This design was run with a modified .lib file in place of the original IHP SG13G2 PDK's. Gate delays, capacitances and power were changed (see the excerpt below), so these are not the results of the original IHP SG13G2. The PDK's .lef, .gds and wire RC files are unchanged.

$ cat src/rtl/dmux8way16_router_pkg.sv
// -----------------------------------------------------------------------------
// router_pkg
// Shared types and constants for the dmux8way16_router write-side router.
//   WIDTH        : data width of the input stream and every output channel
//   NUM_CH       : number of output channels (fixed at 8, 3-bit select)
//   ch_sel_t     : destination channel index
//   word_t       : one data word
//   slot_state_t : occupancy of a one-entry channel holding register
// -----------------------------------------------------------------------------
package router_pkg;

    localparam int WIDTH  = 16;
    localparam int NUM_CH = 8;

    typedef logic [2:0]       ch_sel_t;
    typedef logic [WIDTH-1:0] word_t;

    typedef enum logic {
        SLOT_EMPTY = 1'b0,
        SLOT_FULL  = 1'b1
    } slot_state_t;

endpackage : router_pkg

$ cat src/rtl/dmux8way16_router_slot.sv
// -----------------------------------------------------------------------------
// router_slot
// One output channel of the router: a single-entry holding register with a
// valid/ready handshake towards its consumer.
// Ports:
//   clk       : clock, rising edge
//   rst_n     : asynchronous active-low reset (empties slot, clears data)
//   wr_en_i   : a word addressed to this channel is transferred in this cycle
//   wr_data_i : word being written
//   rd_ready_i: consumer takes the held word this cycle
//   valid_o   : slot holds a word (FULL)
//   data_o    : held word; keeps its stale value after being read
// -----------------------------------------------------------------------------
module router_slot
    import router_pkg::*;
(
    input  logic  clk,
    input  logic  rst_n,
    input  logic  wr_en_i,
    input  word_t wr_data_i,
    input  logic  rd_ready_i,
    output logic  valid_o,
    output word_t data_o
);

    slot_state_t state_q;
    word_t       data_q;

    // A write is only ever issued when the slot is empty or being drained in
    // the same cycle, so a write always leaves the slot FULL with new data.
    always_ff @(posedge clk or negedge rst_n) begin
        if (!rst_n) begin
            state_q <= SLOT_EMPTY;
            data_q  <= '0;
        end else if (wr_en_i) begin
            state_q <= SLOT_FULL;
            data_q  <= wr_data_i;
        end else if (state_q == SLOT_FULL && rd_ready_i) begin
            // Drain only: data is left as-is, only the valid flag drops.
            state_q <= SLOT_EMPTY;
        end
    end

    assign valid_o = (state_q == SLOT_FULL);
    assign data_o  = data_q;

endmodule : router_slot

$ cat src/rtl/dmux8way16_router.sv
// -----------------------------------------------------------------------------
// dmux8way16_router
// Routes one tagged 16-bit word stream to eight independent output channels,
// each backed by a one-entry holding register so a stalled consumer only
// blocks words addressed to it.
// Ports:
//   clk          : clock, rising edge
//   rst_n        : asynchronous active-low reset
//   in_valid     : producer offers in_data/in_sel
//   in_ready     : router accepts the offered word (combinational on
//                  in_sel/out_ready, independent of in_valid)
//   in_data      : word to route
//   in_sel       : destination channel, 0=a ... 7=h
//   a..h         : channel data outputs
//   out_valid    : per-channel valid
//   out_ready    : per-channel consumer ready
//   accept_count : (only with DMUX8WAY16_ROUTER_COUNT_EN) saturating count of
//                  accepted input words
// Build option: define DMUX8WAY16_ROUTER_COUNT_EN to add accept_count.
// -----------------------------------------------------------------------------
module dmux8way16_router
    import router_pkg::*;
(
    input  logic              clk,
    input  logic              rst_n,
    input  logic              in_valid,
    output logic              in_ready,
    input  logic [WIDTH-1:0]  in_data,
    input  logic [2:0]        in_sel,
    output logic [WIDTH-1:0]  a,
    output logic [WIDTH-1:0]  b,
    output logic [WIDTH-1:0]  c,
    output logic [WIDTH-1:0]  d,
    output logic [WIDTH-1:0]  e,
    output logic [WIDTH-1:0]  f,
    output logic [WIDTH-1:0]  g,
    output logic [WIDTH-1:0]  h,
    output logic [NUM_CH-1:0] out_valid,
    input  logic [NUM_CH-1:0] out_ready
`ifdef DMUX8WAY16_ROUTER_COUNT_EN
    ,
    output logic [15:0]       accept_count
`endif
);

    logic              in_xfer;
    logic [NUM_CH-1:0] wr_en;
    word_t             ch_data [NUM_CH];

    // Target slot can take a word if empty or if it is drained this cycle.
    assign in_ready = !out_valid[in_sel] || out_ready[in_sel];
    assign in_xfer  = in_valid && in_ready;

    generate
        for (genvar gi = 0; gi < NUM_CH; gi++) begin : g_slot
            assign wr_en[gi] = in_xfer && (in_sel == ch_sel_t'(gi));

            router_slot u_slot (
                .clk        (clk),
                .rst_n      (rst_n),
                .wr_en_i    (wr_en[gi]),
                .wr_data_i  (in_data),
                .rd_ready_i (out_ready[gi]),
                .valid_o    (out_valid[gi]),
                .data_o     (ch_data[gi])
            );
        end
    endgenerate

    assign a = ch_data[0];
    assign b = ch_data[1];
    assign c = ch_data[2];
    assign d = ch_data[3];
    assign e = ch_data[4];
    assign f = ch_data[5];
    assign g = ch_data[6];
    assign h = ch_data[7];

`ifdef DMUX8WAY16_ROUTER_COUNT_EN
    logic [15:0] count_q;

    // Saturates at all-ones rather than wrapping.
    always_ff @(posedge clk or negedge rst_n) begin
        if (!rst_n) begin
            count_q <= '0;
        end else if (in_xfer && count_q != 16'hFFFF) begin
            count_q <= count_q + 16'd1;
        end
    end

    assign accept_count = count_q;
`endif

endmodule : dmux8way16_router

$ cat config.mk
export PLATFORM = ihp-sg13g2
export DESIGN_NAME = dmux8way16_router
export DESIGN_NICKNAME = d
export VERILOG_FILES = /design/src/rtl/dmux8way16_router_pkg.sv /design/src/rtl/dmux8way16_router_slot.sv /design/src/rtl/dmux8way16_router.sv
export SDC_FILE = /design/constraint.sdc
export NUM_CORES = 1
export LEC_CHECK = 0
export BUFFER_PORTS_ARGS = -buffer_cell sg13g2_buf_2
export CORE_ASPECT_RATIO = 0.75
export CORE_MARGIN = 20
export CORE_UTILIZATION = 52
export DETAILED_ROUTE_END_ITERATION = 8
export GPL_TIMING_DRIVEN = 1
export HOLD_SLACK_MARGIN = 0.1
export LIB_FILES = /design/modified/sg13g2_stdcell_typ_1p20V_25C.lib
export MAX_ROUTING_LAYER = Metal4
export PLACE_DENSITY = 0.93
export SETUP_SLACK_MARGIN = 0.3
export SLEW_MARGIN = 25
export SYNTH_ARGS = -nofsm -noshare
export SYNTH_HDL_FRONTEND = slang
export SYNTH_SLANG_ARGS = --single-unit
$ cat constraint.sdc
create_clock -name clk -period 0.8 [get_ports clk]
set_input_delay 0.12 -clock clk [delete_from_list [all_inputs] [get_ports clk]]
set_output_delay 0.12 -clock clk [all_outputs]
set_load 0.05 [all_outputs]
$ cat ihp-sg13g2_excerpts/config.mk
# Excerpt of ihp-sg13g2/config.mk
# A value set with ?= is a default, which the design's own settings replace.
export DONT_USE_CELLS += \
sg13g2_lgcp_1 \
sg13g2_sighold \
sg13g2_slgcp_1 \
sg13g2_dfrbp_2
export MIN_ROUTING_LAYER    ?= Metal2
export MAX_ROUTING_LAYER    ?= Metal5
$ cat ihp-sg13g2_excerpts/tech.lef
# Excerpt of ihp-sg13g2/lef/sg13g2_tech.lef
LAYER Metal2
  TYPE ROUTING ;
  DIRECTION VERTICAL ;
  PITCH 0.48 ;
  WIDTH 0.20 ;
END Metal2
LAYER Metal3
  TYPE ROUTING ;
  DIRECTION HORIZONTAL ;
  PITCH 0.42 ;
  WIDTH 0.20 ;
END Metal3
LAYER Metal4
  TYPE ROUTING ;
  DIRECTION VERTICAL ;
  PITCH 0.48 ;
  WIDTH 0.20 ;
END Metal4
LAYER Metal5
  TYPE ROUTING ;
  DIRECTION HORIZONTAL ;
  PITCH 0.42 ;
  WIDTH 0.20 ;
END Metal5
# Excerpt of ihp-sg13g2/lef/sg13g2_stdcell.lef
SITE CoreSite
  CLASS CORE ;
  SIZE 0.48 BY 3.78 ;
END CoreSite
$ cat ihp-sg13g2_excerpts/setRC.tcl
# Excerpt of ihp-sg13g2/setRC.tcl
# Resistance in kohm and capacitance in pF, per um of wire. Final timing uses extracted values instead.
set_layer_rc -layer Metal2 -resistance 2.53519E-03 -capacitance 1.69121E-04
set_layer_rc -layer Metal3 -resistance 1.54329E-03 -capacitance 1.82832E-04
set_layer_rc -layer Metal4 -resistance 6.31424E-04 -capacitance 1.66454E-04
set_layer_rc -layer Metal5 -resistance 6.84051E-04 -capacitance 8.57431E-05
set_wire_rc -signal -resistance 2.07259E-03 -capacitance 1.73072E-04
set_wire_rc -clock -resistance 2.48603E-03 -capacitance 1.44812E-04
$ cat ihp-sg13g2_excerpts/modified/cells.lib
/* Modified .lib (not the original IHP SG13G2 values) */
/* Excerpt of the modified library that the flow read. It holds, for a selection of cell families,
   the type with the most total area after synthesis (run 1). Some cells of the worst setup path
   after synthesis (run 1) are included. Delay tables are given for some arcs of that path, cut to
   the rows and columns near its slews and loads. Of an arc's conditions, only those that set its
   delay on the path are kept. Further tables are examples, with their first few index points only.
   Other cells, attributes and tables are omitted. */
/* /design/modified/sg13g2_stdcell_typ_1p20V_25C.lib (modified) */
library (sg13g2_stdcell_typ_1p20V_25C) {
  delay_model : table_lookup;
  capacitive_load_unit (1,pf);
  leakage_power_unit : "1pW";
  time_unit : "1ns";
  voltage_unit : "1V";
  nom_voltage : 1.2;
  power_lut_template (POWER_7x7ds1) {
    variable_1 : input_transition_time;
    variable_2 : total_output_net_capacitance;
  }
  lu_table_template (TIMING_DELAY_7x7ds1) {
    variable_1 : input_net_transition;
    variable_2 : total_output_net_capacitance;
  }
  power_lut_template (passive_POWER_7x1ds1) {
    variable_1 : input_transition_time;
  }
  cell (sg13g2_and4_1) {
    area : 14.5152;
    cell_leakage_power : 211.154;
    pin (X) {
      direction : "output";
      function : "(A*B*C*D)";
      timing () {
        related_pin : "D";
        timing_sense : positive_unate;
        timing_type : combinational;
        cell_rise (TIMING_DELAY_7x7ds1) {
          index_1 ("0.0186, 0.0966");
          index_2 ("0.001, 0.0234");
          values ( \
            "0.0949749, 0.15131", \
            "0.113981, 0.170577" \
          );
        }
      }
    }
    pin (A) {
      direction : "input";
      capacitance : 0.00177733;
      rise_capacitance : 0.0017673;
      fall_capacitance : 0.00178736;
    }
    pin (B) {
      direction : "input";
      capacitance : 0.00187184;
      rise_capacitance : 0.0018977;
      fall_capacitance : 0.00184598;
    }
    pin (C) {
      direction : "input";
      capacitance : 0.00186839;
      rise_capacitance : 0.00190123;
      fall_capacitance : 0.00183556;
    }
    pin (D) {
      direction : "input";
      capacitance : 0.00187436;
      rise_capacitance : 0.00191428;
      fall_capacitance : 0.00183444;
    }
  }
  cell (sg13g2_buf_16) {
    area : 45.36;
    pin (X) {
      direction : "output";
      function : "A";
      timing () {
        related_pin : "A";
        timing_sense : positive_unate;
        timing_type : combinational;
        cell_rise (TIMING_DELAY_7x7ds1) {
          index_1 ("0.0186, 0.0966");
          index_2 ("0.001, 0.3744");
          values ( \
            "0.0542905, 0.126044", \
            "0.0908017, 0.163713" \
          );
        }
      }
    }
    pin (A) {
      direction : "input";
      capacitance : 0.0131284;
      rise_capacitance : 0.0133486;
      fall_capacitance : 0.0129083;
    }
  }
  cell (sg13g2_buf_8) {
    area : 23.5872;
    cell_leakage_power : 948.985;
    pin (X) {
      direction : "output";
      function : "A";
      timing () {
        related_pin : "A";
        timing_sense : positive_unate;
        timing_type : combinational;
        cell_rise (TIMING_DELAY_7x7ds1) {
          index_1 ("0.0186, 0.0966");
          index_2 ("0.001, 0.1872");
          values ( \
            "0.0541943, 0.12485", \
            "0.0908681, 0.162664" \
          );
        }
      }
      internal_power () {
        related_pin : "A";
        rise_power (POWER_7x7ds1) {
          index_1 ("0.0186, 0.0966");
          index_2 ("0.001, 0.1872");
          values ( \
            "0.0501922, 0.0559326", \
            "0.0492034, 0.0531756" \
          );
        }
      }
    }
    pin (A) {
      direction : "input";
      capacitance : 0.00659565;
      rise_capacitance : 0.00670581;
      fall_capacitance : 0.00648549;
    }
  }
  cell (sg13g2_dfrbpq_1) {
    area : 48.9888;
    cell_leakage_power : 663.671;
    pin (Q) {
      direction : "output";
      function : "IQ";
      timing () {
        related_pin : "CLK";
        timing_sense : non_unate;
        timing_type : rising_edge;
        cell_rise (TIMING_DELAY_7x7ds1) {
          index_1 ("0.0186, 0.0966");
          index_2 ("0.001, 0.0234, 0.039");
          values ( \
            "0.129739, 0.183891, 0.219844", \
            "0.160923, 0.215553, 0.251601" \
          );
        }
      }
    }
    pin (CLK) {
      direction : "input";
      capacitance : 0.00182799;
      rise_capacitance : 0.00195977;
      fall_capacitance : 0.00167424;
      internal_power () {
        rise_power (passive_POWER_7x1ds1) {
          index_1 ("0.0186, 0.0966, 0.174");
          values ( \
            "0.017233, 0.0166304, 0.0166716" \
          );
        }
      }
    }
    pin (D) {
      direction : "input";
      capacitance : 0.000936949;
      rise_capacitance : 0.00093029;
      fall_capacitance : 0.000943615;
    }
    pin (RESET_B) {
      direction : "input";
      capacitance : 0.0033572;
      rise_capacitance : 0.00336375;
      fall_capacitance : 0.00335173;
    }
    ff (IQ,IQN) {
      clear : "RESET_B'";
      clocked_on : "CLK";
      next_state : "D";
    }
  }
  cell (sg13g2_mux2_1) {
    area : 18.144;
    cell_leakage_power : 253.729;
    pin (X) {
      direction : "output";
      function : "(!S*A0)+(S*A1)";
      timing () {
        related_pin : "S";
        timing_sense : negative_unate;
        timing_type : combinational;
        when : "(A0 * !A1)";
        cell_fall (TIMING_DELAY_7x7ds1) {
          index_1 ("0.0186, 0.0966");
          index_2 ("0.001, 0.0234");
          values ( \
            "0.0734617, 0.108483", \
            "0.0911558, 0.126138" \
          );
        }
      }
      internal_power () {
        related_pin : "S";
        rise_power (POWER_7x7ds1) {
          index_1 ("0.0186, 0.0966, 0.174");
          index_2 ("0.001, 0.0234, 0.039");
          values ( \
            "0.0131613, 0.0137132, 0.0137531", \
            "0.0130289, 0.0135528, 0.0136374", \
            "0.0129836, 0.0134049, 0.0134942" \
          );
        }
      }
    }
    pin (A0) {
      direction : "input";
      capacitance : 0.00189077;
      rise_capacitance : 0.00191965;
      fall_capacitance : 0.00186189;
    }
    pin (A1) {
      direction : "input";
      capacitance : 0.00196153;
      rise_capacitance : 0.00199029;
      fall_capacitance : 0.00193278;
    }
    pin (S) {
      direction : "input";
      capacitance : 0.00343421;
      rise_capacitance : 0.00346568;
      fall_capacitance : 0.00340274;
    }
  }
  cell (sg13g2_nand2b_1) {
    area : 9.072;
    cell_leakage_power : 126.046;
    pin (Y) {
      direction : "output";
      function : "!(!A_N*B)";
      timing () {
        related_pin : "A_N";
        timing_sense : positive_unate;
        timing_type : combinational;
        cell_rise (TIMING_DELAY_7x7ds1) {
          index_1 ("0.0186, 0.0966, 0.174");
          index_2 ("0.001, 0.0234");
          values ( \
            "0.0317748, 0.0717134", \
            "0.0521191, 0.0924058", \
            "0.0649498, 0.105605" \
          );
        }
      }
    }
    pin (A_N) {
      direction : "input";
      capacitance : 0.00188343;
      rise_capacitance : 0.00190856;
      fall_capacitance : 0.0018583;
    }
    pin (B) {
      direction : "input";
      capacitance : 0.00254131;
      rise_capacitance : 0.00264072;
      fall_capacitance : 0.00244191;
    }
  }
  cell (sg13g2_nor2b_2) {
    area : 12.7008;
    cell_leakage_power : 192.747;
    pin (Y) {
      direction : "output";
      function : "!(A+!B_N)";
      timing () {
        related_pin : "A";
        timing_sense : negative_unate;
        timing_type : combinational;
        cell_rise (TIMING_DELAY_7x7ds1) {
          index_1 ("0.0186, 0.0966, 0.174");
          index_2 ("0.001, 0.0468");
          values ( \
            "0.0199692, 0.108497", \
            "0.0333484, 0.131458", \
            "0.0401071, 0.153284" \
          );
        }
      }
    }
    pin (A) {
      direction : "input";
      capacitance : 0.00459404;
      rise_capacitance : 0.00472066;
      fall_capacitance : 0.00446742;
    }
    pin (B_N) {
      direction : "input";
      capacitance : 0.00217118;
      rise_capacitance : 0.00220727;
      fall_capacitance : 0.0021351;
    }
  }
  cell (sg13g2_or2_2) {
    area : 10.8864;
    cell_leakage_power : 215.192;
    pin (X) {
      direction : "output";
      function : "(A+B)";
      timing () {
        related_pin : "A";
        timing_sense : positive_unate;
        timing_type : combinational;
        cell_rise (TIMING_DELAY_7x7ds1) {
          index_1 ("0.0186, 0.0966, 0.174");
          index_2 ("0.001, 0.0468, 0.078");
          values ( \
            "0.0552592, 0.114695, 0.150928", \
            "0.0897413, 0.149815, 0.186034", \
            "0.113297, 0.175149, 0.211308" \
          );
        }
      }
    }
    pin (A) {
      direction : "input";
      capacitance : 0.00186663;
      rise_capacitance : 0.00185772;
      fall_capacitance : 0.00187554;
    }
    pin (B) {
      direction : "input";
      capacitance : 0.00173556;
      rise_capacitance : 0.00177538;
      fall_capacitance : 0.00169573;
    }
  }
}
The following results are with the modified .lib, not the original.
# --- The excerpt's cells in the synthesized netlist (run 1) ---
synth_cell_usage:
  columns: ["lib_cell", "n", "area_um2"]
  rows:
  - ["dfrbpq_1", 136, 6662.5]
  - ["mux2_1", 122, 2213.6]
  - ["buf_8", 13, 306.6]
  - ["nand2b_1", 8, 72.6]
  - ["buf_16", 1, 45.4]
  - ["nor2b_2", 3, 38.1]
  - ["and4_1", 2, 29.0]
  - ["or2_2", 1, 10.9]
  - ["types not in the excerpt (10)", 41, 508.0]
  - ["total", 327, 9886.7]

# --- Worst setup path after synthesis (run 1), arc by arc ---
# No wires, ideal clock.
synth_launch:
  path_type: "input -> register"
  port_arrival_ns: 0.1200
synth_path_arcs:
  columns: ["lib_cell", "arc", "edge_in_out", "input_slew_ns", "fanout", "load_cap_pF", "arc_delay_ns"]
  rows:
  - ["and2_1", "B->X", "rise->rise", 0.0000, 1, 0.0067, 0.0551]
  - ["buf_8", "A->X", "rise->rise", 0.0275, 6, 0.0136, 0.0632]
  - ["and4_1", "D->X", "rise->rise", 0.0202, 1, 0.0067, 0.1097]
  - ["buf_8", "A->X", "rise->rise", 0.0360, 8, 0.0359, 0.0757]
  - ["buf_16", "A->X", "rise->rise", 0.0310, 10, 0.0347, 0.0666]
  - ["mux2_1", "S->X", "rise->fall", 0.0225, 1, 0.0009, 0.0742]
synth_path_end:
  t_arrival_ns: 0.5644
  required_time_ns: 0.7030
  setup_slack_ns: 0.1386

The following results are with the modified .lib, not the original.
==> flow_metrics.tcl, run 1 <==
set metrics [dict create \
    dp_hpwl_microns 16900 \
    synth.distinct_cells 18 \
    numPortBuffers 166 \
    failed_stage "global routing (5_1_grt)" \
    cts_buffer_depth 3 \
    start_util_pct 54.9 \
    gp_congestion 0.684 \
    synth_nets 357 \
    status "did not finish" \
    pin_count 167 \
    synth_cells 327 \
    netlist.area_leader.share_pct 67.4 \
    ys_seq_elements 136 \
    htreeDepth 5 \
    antenna_found_initial 0 \
    worstEndpointGrtRepair "in_ready" \
    grt_start_max_net_pins 17 \
    error_message "[ERROR DPL-0033] detailed placement checks failed during check placement." \
    dpl_cell_area_sq_um 11400 \
    netlist_top_cells_area "dfrbpq_1 (67%), mux2_1 (22%), buf_8 (3.1%)" \
    chipWidth_microns 199 \
    synthesis.area_sq_um 9890 \
    avgSynthCellArea_sq_um 30.2 \
    worst-ep-kind "primary output" \
    die_h_microns 159 \
    clock-sinks 136 \
    ctsRootBufferMaster "buf_8" \
    yosys.area.top_type "dfrbpq_1" \
    seq_area_frac_synth_pct 67.4 \
    cts-buffers-inserted 49 \
    num_rows 30 \
    yosysWarningCount 1 \
]
==> Yosys cell counts <==
| library cell | number |
|---|---|
| and2_1 | 1 |
| mux2_1 | 122 |
| mux2_2 | 7 |
| nand2_1 | 9 |
| nand2b_1 | 8 |
| buf_8 | 13 |
| nor2_1 | 1 |
| or2_2 | 1 |
| nor2b_2 | 3 |
| nand3_1 | 5 |
| dfrbpq_1 | 136 |
| mux4_1 | 2 |
| buf_1 | 8 |
| and3_1 | 2 |
| nor2b_1 | 1 |
| buf_16 | 1 |
| and4_1 | 2 |
| buf_4 | 5 |
==> kinds of logic after synthesis <==
kind of cell,count (synthesis),share of synthesized area [%]
multiplexers,131,24.6
AND/OR/NAND/NOR,33,3.16
buffers and inverters,27,4.88
flip-flops,136,67.4
==> timing repair <==
item	4_1_cts
resized for setup	482
endpoints found under the hold margin	139
hold buffers	22
setup buffers	124
setup endpoints to repair	269
pin swaps	8
==> metrics by stage <==
stage	setup TNS, ns	setup slack, ns	utilization (%)	std cells
after floorplan	0	0.156	-	327
after CTS	-0.328	-0.0981	94.7	725
after detailed placement	-0.422	-0.0571	63.1	522
after global placement	-0.217	-0.0291	63.1	522
==> inputs of run 2 (changes only) <==
--- a/config.mk
+++ b/config.mk
@@ -6,16 +6,12 @@
 export NUM_CORES = 1
 export LEC_CHECK = 0
 export BUFFER_PORTS_ARGS = -buffer_cell sg13g2_buf_2
-export CORE_ASPECT_RATIO = 0.75
 export CORE_MARGIN = 20
-export CORE_UTILIZATION = 52
+export CORE_UTILIZATION = 40
 export DETAILED_ROUTE_END_ITERATION = 8
 export GPL_TIMING_DRIVEN = 1
-export HOLD_SLACK_MARGIN = 0.1
 export LIB_FILES = /design/modified/sg13g2_stdcell_typ_1p20V_25C.lib
-export MAX_ROUTING_LAYER = Metal4
-export PLACE_DENSITY = 0.93
-export SETUP_SLACK_MARGIN = 0.3
+export PLACE_DENSITY_LB_ADDON = 0.15
 export SLEW_MARGIN = 25
 export SYNTH_ARGS = -nofsm -noshare
 export SYNTH_HDL_FRONTEND = slang
The following results are with the modified .lib, not the original.
==> flow_metrics.tcl, run 2 <==
set metrics [dict create \
    synth.distinct_cells 18 \
    htreeDepth 5 \
    ctsRootBufferMaster "buf_8" \
    power_uw 33400 \
    rsz0062_at_grt "true" \
    start_util_pct 41.7 \
    critPathMaxFanout 2 \
    clk_pin_slew_ns 0.02 \
    nets 631 \
    clock-sinks 136 \
    drt-total-wl_microns 22600 \
    end_kind "output pin" \
    synth-compound-area-share_pct 0 \
    relSlewSlack_pct 92.4 \
    antennaDiodeCount 0 \
    p_sw_share_pct 16.7 \
    grt_start_max_net_pins 17 \
    cell_internal_pwr_uw 27800 \
    grt_pass1_wl_microns 32400 \
    setup_violations 1 \
    slowest_delay_ns 0.16 \
    dpl_worst_slack_ns 0.00780 \
    hold_viol 0 \
    tightest_slew_ns 0.190 \
    final_common_cell "buf_2" \
    largest_reg_flops 128 \
    timing.fmax_ghz 1.10 \
    vias 3443 \
    grt_pass1_vias 3996 \
    sequentialPowerShare_pct 52.8 \
    p_leak_uw 0.982 \
    gp_congestion 0.562 \
    comb_power_share_pct 16.5 \
    fin_crit_sh_pct 114 \
    yosys.area.top_type "dfrbpq_1" \
    synthXorXnorAreaFrac_pct 0 \
    grt_usage_pct 7.73 \
    synthTopCellsByCount "dfrbpq_1 (136), mux2_1 (122), buf_8 (13)" \
    synth_flop_cell "dfrbpq_1" \
    violations "max-fanout violations, negative setup slack" \
    arrival_ns 0.79 \
    dr.pass1.iters 4 \
    yosys.area_share.simple_pct 3.16 \
    drtAntennaViolNets 0 \
    cts_tree "built" \
    insertion_delay_ns 0.32 \
    cts_buffer_depth 3 \
    status "finished, violations left" \
    ir_drop_v 0.0258 \
    n_fill_cell 1151 \
    initialDrtViolationCount 149 \
    clockPowerShare_pct 30.6 \
    numPortBuffers 166 \
    wl_metal4_microns 170 \
    vias_per_cell 5.67 \
    chipWidth_microns 197 \
    coreArea_sq_um 23700 \
    tapCellCount 0 \
    die_h_microns 197 \
    crit_chain "nand2b_1 > mux4_1 > mux2_2 > buf_8" \
    avgSynthCellArea_sq_um 30.2 \
    synthesis.area_sq_um 9890 \
    grt_overflow 0 \
    max-cap-violations 0 \
    drv_slew 0 \
    drv_fanout 1 \
    muxShareOfSynthArea_pct 24.6 \
    yosysMostFrequentCell "dfrbpq_1" \
    power_density_nw_per_um2 2480 \
    netlist.area_leader.share_pct 67.4 \
    area_delta_synth_final_pct 36.4 \
    synth_nets 357 \
    die_area_sq_um 38900 \
    layout_common_cells "buf_2 (179), dfrbpq_1 (133), mux2_1 (122)" \
    clock-skew-final_ns 0.00581 \
    yosysWarningCount 1 \
    drc 0 \
    ys_seq_elements 136 \
    wl_metal3_microns 10800 \
    wl_per_cell_microns 37.2 \
    netlist_top_cells_area "dfrbpq_1 (67%), mux2_1 (22%), buf_8 (3.1%)" \
    drt-metal2-wl_microns 11600 \
    num_rows 40 \
    pin_count 167 \
    critPathKind "flop to output pin" \
    fin_crit_ns 0.912 \
    synth_cells 327 \
    cts-buffers-inserted 49 \
    cp_slowest_cell "dfrbpq_2" \
    synth_comb_area_leader "multiplexers" \
    drive_above_1_share_pct 42.8 \
    hold_class "primary input to flop" \
    cp-start-kind "flop" \
    antenna_found_initial 0 \
    seq_area_frac_synth_pct 67.4 \
    dp_hpwl_microns 16800 \
    cp.required_ns 0.68 \
    layout_setup_ws_ns -0.112 \
    p_sw_uw 5570 \
]
==> run 2: cell counts after synthesis <==
No cell type changed its count.
==> run 2: critical path: cells and delay by family, from the launching register on <==
| kind | cells | cell delay [ns] |
|---|---|---|
| simple gates | 1 | 0.05 |
| buf+inv | 1 | 0.08 |
| flops | 1 | 0.16 |
| mux | 2 | 0.18 |
==> run 2: repair_timing <==
action | 4_1_cts | 5_1_grt
hold buffers | 20 | 3
setup endpoints to repair | 1 | 48
setup buffers | 8 | 1
pin swaps | 0 | 0
gates cloned | 0 | 0
resized for setup | 5 | 23
endpoints found under the hold margin | 133 | 2
==> run 2: area by class of cell <==
cell class	instances	area [sq um]	area share, %
timing repair buffer	250	2490	18.5
sequential	136	6670	49.5
multi-input combinational	164	2740	20.3
clock buffer	57	1580	11.7
==> run 2: layer usage <==
layer	global-route usage (%)	share of wire, %
Metal4	0	0.75
Metal3	13.2	48
Metal2	18.3	52
Metal5	0	0
==> run 2: path summary, 6_finish.rpt <==
| kind | startpoint | endpoint | slack (ns) | cells past startpoint |
|---|---|---|---|---|
| worst min register to register | g_slot[1].u_slot.data_o[6] | g_slot[1].u_slot.data_o[6] | 0.22 | 1 |
| max in group asynchronous | rst_n | g_slot[3].u_slot.data_o[15] | 0.39 | 3 |
| min in group asynchronous | rst_n | g_slot[4].u_slot.data_o[14] | 0.14 | 2 |
| worst max-delay path | g_slot[2].u_slot.valid_o | in_ready | -0.11 | 4 |
| worst max register to register | g_slot[5].u_slot.valid_o | g_slot[5].u_slot.valid_o | 0.05 | 4 |
| worst min-delay path | out_ready[3] | g_slot[3].u_slot.valid_o | 0.02 | 4 |
==> run 2: per-stage QoR <==
| stage | instance area [sq um] | setup TNS (ns) | instances | util (%) | hold slack [ns] |
|---|---|---|---|---|---|
| 2_1_floorplan | 9890 | 0 | 327 | - | 0.197 |
| 3_3_place_gp | 11300 | 0 | 518 | 47.7 | 0.214 |
| 3_5_place_dp | 11300 | 0 | 518 | 47.7 | 0.215 |
| 4_1_cts | 13300 | -0.107 | 603 | 56.1 | 0.00157 |
| 5_1_grt | 13500 | -0.265 | 607 | 56.8 | 0.00123 |
| 6_report | 13500 | -0.112 | 607 | 56.8 | 0.0206 |
==> run 2: cell families (layout without fill, tap and decap cells) <==
| logic type | count (synthesis) | count (layout) |
|---|---|---|
| buffers and inverters | 27 | 307 |
| DFF | 136 | 136 |
| muxes | 131 | 131 |
| and+or+nand+nor | 33 | 33 |
==> run 2: power groups by stage <==
stage	clock (uW)	sequential [uW]	combinational [uW]
2_1_floorplan	0	20000	1240
3_3_place_gp	0	17800	5330
3_5_place_dp	0	17700	5370
4_1_cts	10300	17700	5460
5_1_grt	10700	17800	5760
6_report	10200	17700	5530
Power figures use the tool's default switching activity.
==> inputs of run 3 (changes only) <==
--- a/config.mk
+++ b/config.mk
@@ -7,7 +7,7 @@
 export LEC_CHECK = 0
 export BUFFER_PORTS_ARGS = -buffer_cell sg13g2_buf_2
 export CORE_MARGIN = 20
-export CORE_UTILIZATION = 40
+export CORE_UTILIZATION = 52
 export DETAILED_ROUTE_END_ITERATION = 8
 export GPL_TIMING_DRIVEN = 1
 export LIB_FILES = /design/modified/sg13g2_stdcell_typ_1p20V_25C.lib
The following results are with the modified .lib, not the original.
==> flow_metrics.tcl, run 3 (synthesized netlist as in run 2, its figures left out) <==
set metrics [dict create \
    largest_reg_flops 128 \
    drv_slew 0 \
    vias_per_cell 6.20 \
    antenna_found_initial 0 \
    coreArea_sq_um 18200 \
    cp-start-kind "flop" \
    clock-sinks 136 \
    cts-buffers-inserted 49 \
    violations "max-fanout violations, negative setup slack" \
    chipWidth_microns 178 \
    clk_pin_slew_ns 0.03 \
    grt_start_max_net_pins 17 \
    finalSetupTns_ns -0.305 \
    nets 646 \
    grt_overflow 0 \
    dpl_worst_slack_ns 0.00647 \
    drv_fanout 1 \
    holdPathStages 4 \
    layout_setup_ws_ns -0.175 \
    clock-skew-final_ns 0.0167 \
    setup_violations 18 \
    power_density_nw_per_um2 2160 \
    timing.rr.start "g_slot[1].u_slot.valid_o" \
    gp_congestion 0.552 \
    tightest_slew_ns 0.197 \
    critPathKind "flop to output pin" \
    tapCellCount 0 \
    cts_buffer_depth 3 \
    drt-metal2-wl_microns 14900 \
    htreeDepth 5 \
    grt_pass1_wl_microns 32600 \
    layout_common_cells "buf_8 (151), mux2_1 (122), dfrbpq_2 (88)" \
    area_delta_synth_final_pct 52.1 \
    drt-total-wl_microns 26000 \
    status "finished, violations left" \
    dr.pass1.iters 4 \
    wl_per_cell_microns 41.7 \
    relSlewSlack_pct 92.1 \
    hold_class "primary input to flop" \
    startpoint "g_slot[1].u_slot.valid_o" \
    grt_pass1_vias 4053 \
    drive_above_1_share_pct 55.1 \
    worst_r2r_path_depth 4 \
    critPathMaxFanout 2 \
    die_h_microns 178 \
    pin_count 167 \
    numPortBuffers 166 \
    max-cap-violations 0 \
    initialDrtViolationCount 187 \
    num_rows 35 \
    ctsRootBufferMaster "buf_4" \
    multiInputGateArea_sq_um 2740 \
    vias 3854 \
    die_area_sq_um 31600 \
    hold_viol 0 \
    wl_metal3_microns 10600 \
    ff_latch_area_sq_um 6820 \
    timing.fmax_ghz 1.03 \
    cp.required_ns 0.68 \
    ir_drop_v 0.0232 \
    fin_crit_ns 0.975 \
    wl_metal4_microns 415 \
    insertion_delay_ns 0.39 \
    start_util_pct 54.4 \
    arrival_ns 0.86 \
    fin_crit_sh_pct 122 \
    drtAntennaViolNets 0 \
    p_leak_uw 0.514 \
    final_common_cell "buf_8" \
    antennaDiodeCount 0 \
    cts_tree "built" \
    n_fill_cell 522 \
    end_kind "output pin" \
    rsz0062_at_grt "true" \
    grt_usage_pct 9.48 \
    min_from "out_ready[2]" \
    dp_hpwl_microns 16000 \
    drc 0 \
]
-- run 3: cell types whose count changed in the layout (fill, tap and decap cells not counted) --
| cell | delta |
|---|---|
| buf_16 | -15 |
| dfrbpq_2 | +85 |
| buf_8 | +114 |
| dfrbpq_1 | -85 |
| buf_2 | -123 |
| buf_4 | +22 |
| buf_1 | +10 |
| dlygate4sd3_1 | +7 |
-- run 3: final cells by class --
cell class | instances | share of cell area (%)
flip-flops and latches | 136 | 45.4
repair buffers | 265 | 30.2
clock buffers | 57 | 6.18
multi-input cells | 164 | 18.2
-- run 3: through the flow --
step	utilization (%)	total power (uW)	hold WS (ns)	area, sq um	std cells
finish	82.8	32500	0.000439	15000	622
global route	82.8	33100	-0.00959	15000	622
CTS	74.1	29800	0.00964	13500	613
detailed placement	62.4	23100	0.215	11300	519
global placement	62.4	23000	0.214	11300	519
floorplan	-	21200	0.197	9890	327
-- run 3: layer usage --
layer | global-route usage [%] | part of all wire, %
Metal5 | 0 | 0
Metal4 | 0.274 | 1.6
Metal3 | 15.3 | 41
Metal2 | 23.3 | 57
-- run 3: what timing repair did --
item,CTS,global route
pin swaps,0,1
setup endpoints to repair,96,153
setup buffers,7,9
gates resized for setup,111,253
hold buffers,30,1
hold endpoints to repair,136,3
-- run 3: path summary, 6_finish.rpt --
path | endpoint | slack, ns
setup / recovery | in_ready | -0.18
hold / removal | g_slot[2].u_slot.valid_o | 0.0004
setup reg to reg | g_slot[1].u_slot.valid_o | -0.01
hold reg to reg | g_slot[3].u_slot.data_o[11] | 0.23
max in group asynchronous | g_slot[7].u_slot.valid_o | 0.49
min in group asynchronous | g_slot[0].u_slot.data_o[2] | 0.08
-- run 3: critical path, stage by stage (launching register included) --
cell and delay (ns):
dfrbpq_2 0.16, nand2b_1 0.06, mux4_1 0.10, mux2_2 0.07
buf_8 0.08
-- run 3: power breakdown --
group | internal, uW | switching [uW]
combinational | 4920 | 3280
sequential | 17500 | 785
clock | 4280 | 1710
==> inputs of run 4 (changes only) <==
--- a/config.mk
+++ b/config.mk
@@ -7,7 +7,7 @@
 export LEC_CHECK = 0
 export BUFFER_PORTS_ARGS = -buffer_cell sg13g2_buf_2
 export CORE_MARGIN = 20
-export CORE_UTILIZATION = 52
+export CORE_UTILIZATION = 56
 export DETAILED_ROUTE_END_ITERATION = 8
 export GPL_TIMING_DRIVEN = 1
 export LIB_FILES = /design/modified/sg13g2_stdcell_typ_1p20V_25C.lib
==> constraint.sdc (replaced) <==
create_clock -name clk -period 1.2 [get_ports clk]
set_input_delay 0.18 -clock clk [delete_from_list [all_inputs] [get_ports clk]]
set_output_delay 0.18 -clock clk [all_outputs]
set_load 0.02 [all_outputs]
The following results are with the modified .lib, not the original.
==> flow_metrics.tcl, run 4 (synthesized netlist as in run 2, its figures left out) <==
set metrics [dict create \
    status "finished, violations left" \
    violations "max-fanout violations" \
    finalSetupTns_ns 0 \
    n_fill_cell 664 \
    dp_hpwl_microns 16000 \
    dr.pass1.iters 5 \
    arrival_ns 0.95 \
    clock-sinks 136 \
    setup_violations 0 \
    hold_class "primary input to asynchronous set/reset pin" \
    p_leak_uw 0.493 \
    cp-start-kind "primary input" \
    initialDrtViolationCount 142 \
    gp_congestion 0.567 \
    final_common_cell "buf_2" \
    layout_setup_ws_ns 0.0719 \
    stdcell_count 591 \
    critPathKind "primary input to output pin" \
    num_rows 34 \
    power_uw 18200 \
    critPathMaxFanout 3 \
    insertion_delay_ns 0.37 \
    cts_resized 0 \
    clk_pin_slew_ns 0.03 \
    place_inst 507 \
    final_util_pct 73.9 \
    pin_count 167 \
    hold_viol 0 \
    drv_fanout 1 \
    drc 0 \
    nets 615 \
    htreeDepth 5 \
    ff_latch_area_sq_um 6660 \
    area_delta_synth_final_pct 27.3 \
    power_density_nw_per_um2 1440 \
    dpl_worst_slack_ns 0.241 \
    drive_above_1_share_pct 40.6 \
    clock-skew-final_ns 0.00679 \
    wl_per_cell_microns 36.1 \
    drtAntennaViolNets 0 \
    layout_common_cells "buf_2 (180), dfrbpq_1 (136), mux2_1 (122)" \
    coreArea_sq_um 17000 \
    tapCellCount 0 \
    grt_pass1_wl_microns 32000 \
    rsz0062_at_grt "false" \
    drv_slew 0 \
    fin_crit_sh_pct 94.0 \
    die_h_microns 173 \
    grt_pass1_vias 3985 \
    ir_drop_v 0.0148 \
    ctsRootBufferMaster "buf_4" \
    grt_usage_pct 9.63 \
    grt_overflow 0 \
    cp.required_ns 1.02 \
    antennaDiodeCount 0 \
    max-cap-violations 0 \
    postCtsSetupBuffers 0 \
    vias_per_cell 5.91 \
    tightest_slew_ns 0.253 \
    drt-total-wl_microns 21300 \
    fin_crit_ns 1.13 \
    cts_tree "built" \
    die_area_sq_um 29900 \
    multiInputGateArea_sq_um 2740 \
    largest_reg_flops 128 \
    grt_start_max_net_pins 17 \
    relSlewSlack_pct 89.9 \
    numPortBuffers 166 \
    end_kind "output pin" \
    cts-buffers-inserted 49 \
    start_util_pct 58.1 \
    chipWidth_microns 173 \
    antenna_found_initial 0 \
    cts.hold.buffers_added 27 \
    timing.fmax_ghz 0.886 \
    vias 3492 \
    cts_buffer_depth 3 \
]
[run 4: changes by cell type in the layout (fill, tap and decap cells not counted), moves of 2 or more]
| cell | previous run | this run |
|---|---|---|
| buf_1 | 49 | 35 |
| buf_2 | 56 | 180 |
| buf_4 | 35 | 33 |
| buf_8 | 151 | 16 |
| dfrbpq_1 | 48 | 136 |
| dfrbpq_2 | 88 | 0 |
| dlygate4sd3_1 | 30 | 27 |
[run 4: critical path, cell delays in order]
cell	delay, ns
dlygate4sd3_1	0.35
buf_2	0.07
nand2b_1	0.08
mux4_1	0.11
mux2_2	0.07
buf_2	0.09
[run 4: routing by layer]
metal	up-vias	track usage [%]	routed length, microns
Metal1	1787	-	-
Metal4	2	0	116
Metal2	1673	23.6	11200
Metal5	-	0	1
Metal3	30	15.8	10000
[run 4: final timing paths]
path | start | to | slack (ns) | cells after the start
max in group asynchronous | rst_n | g_slot[5].u_slot.data_o[7] | 0.76 | 3
worst min-delay path | rst_n | g_slot[3].u_slot.data_o[10] | 0.03 | 1
min in group clk | in_sel[2] | g_slot[2].u_slot.valid_o | 0.07 | 4
worst max register to register | g_slot[7].u_slot.valid_o | g_slot[7].u_slot.data_o[9] | 0.42 | 4
worst min register to register | g_slot[0].u_slot.data_o[1] | g_slot[0].u_slot.data_o[1] | 0.22 | 1
worst max-delay path | out_ready[5] | in_ready | 0.07 | 6
[run 4: final cells by class]
cell class                 count  share of cell area [%]
timing repair buffer         234                    17.9
multi-input combinational    164                    21.8
clock buffer                  57                    7.38
sequential                   136                    52.9
[run 4: report_power, final]
group          internal (uW)  switching [uW]  total (uW)
clock network           2850            1050        3900
registers              11400             304       11700
logic                   1480            1070        2540
total                  15700            2420       18200
[run 4: through the flow]
| step | hold WS, ns | area, sq um |
|---|---|---|
| finish | 0.0326 | 12600 |
| global route | 0.0190 | 12600 |
| CTS | 0.0290 | 12600 |
| detailed placement | 0.215 | 11200 |
| global placement | 0.214 | 11200 |
| floorplan | 0.201 | 9890 |
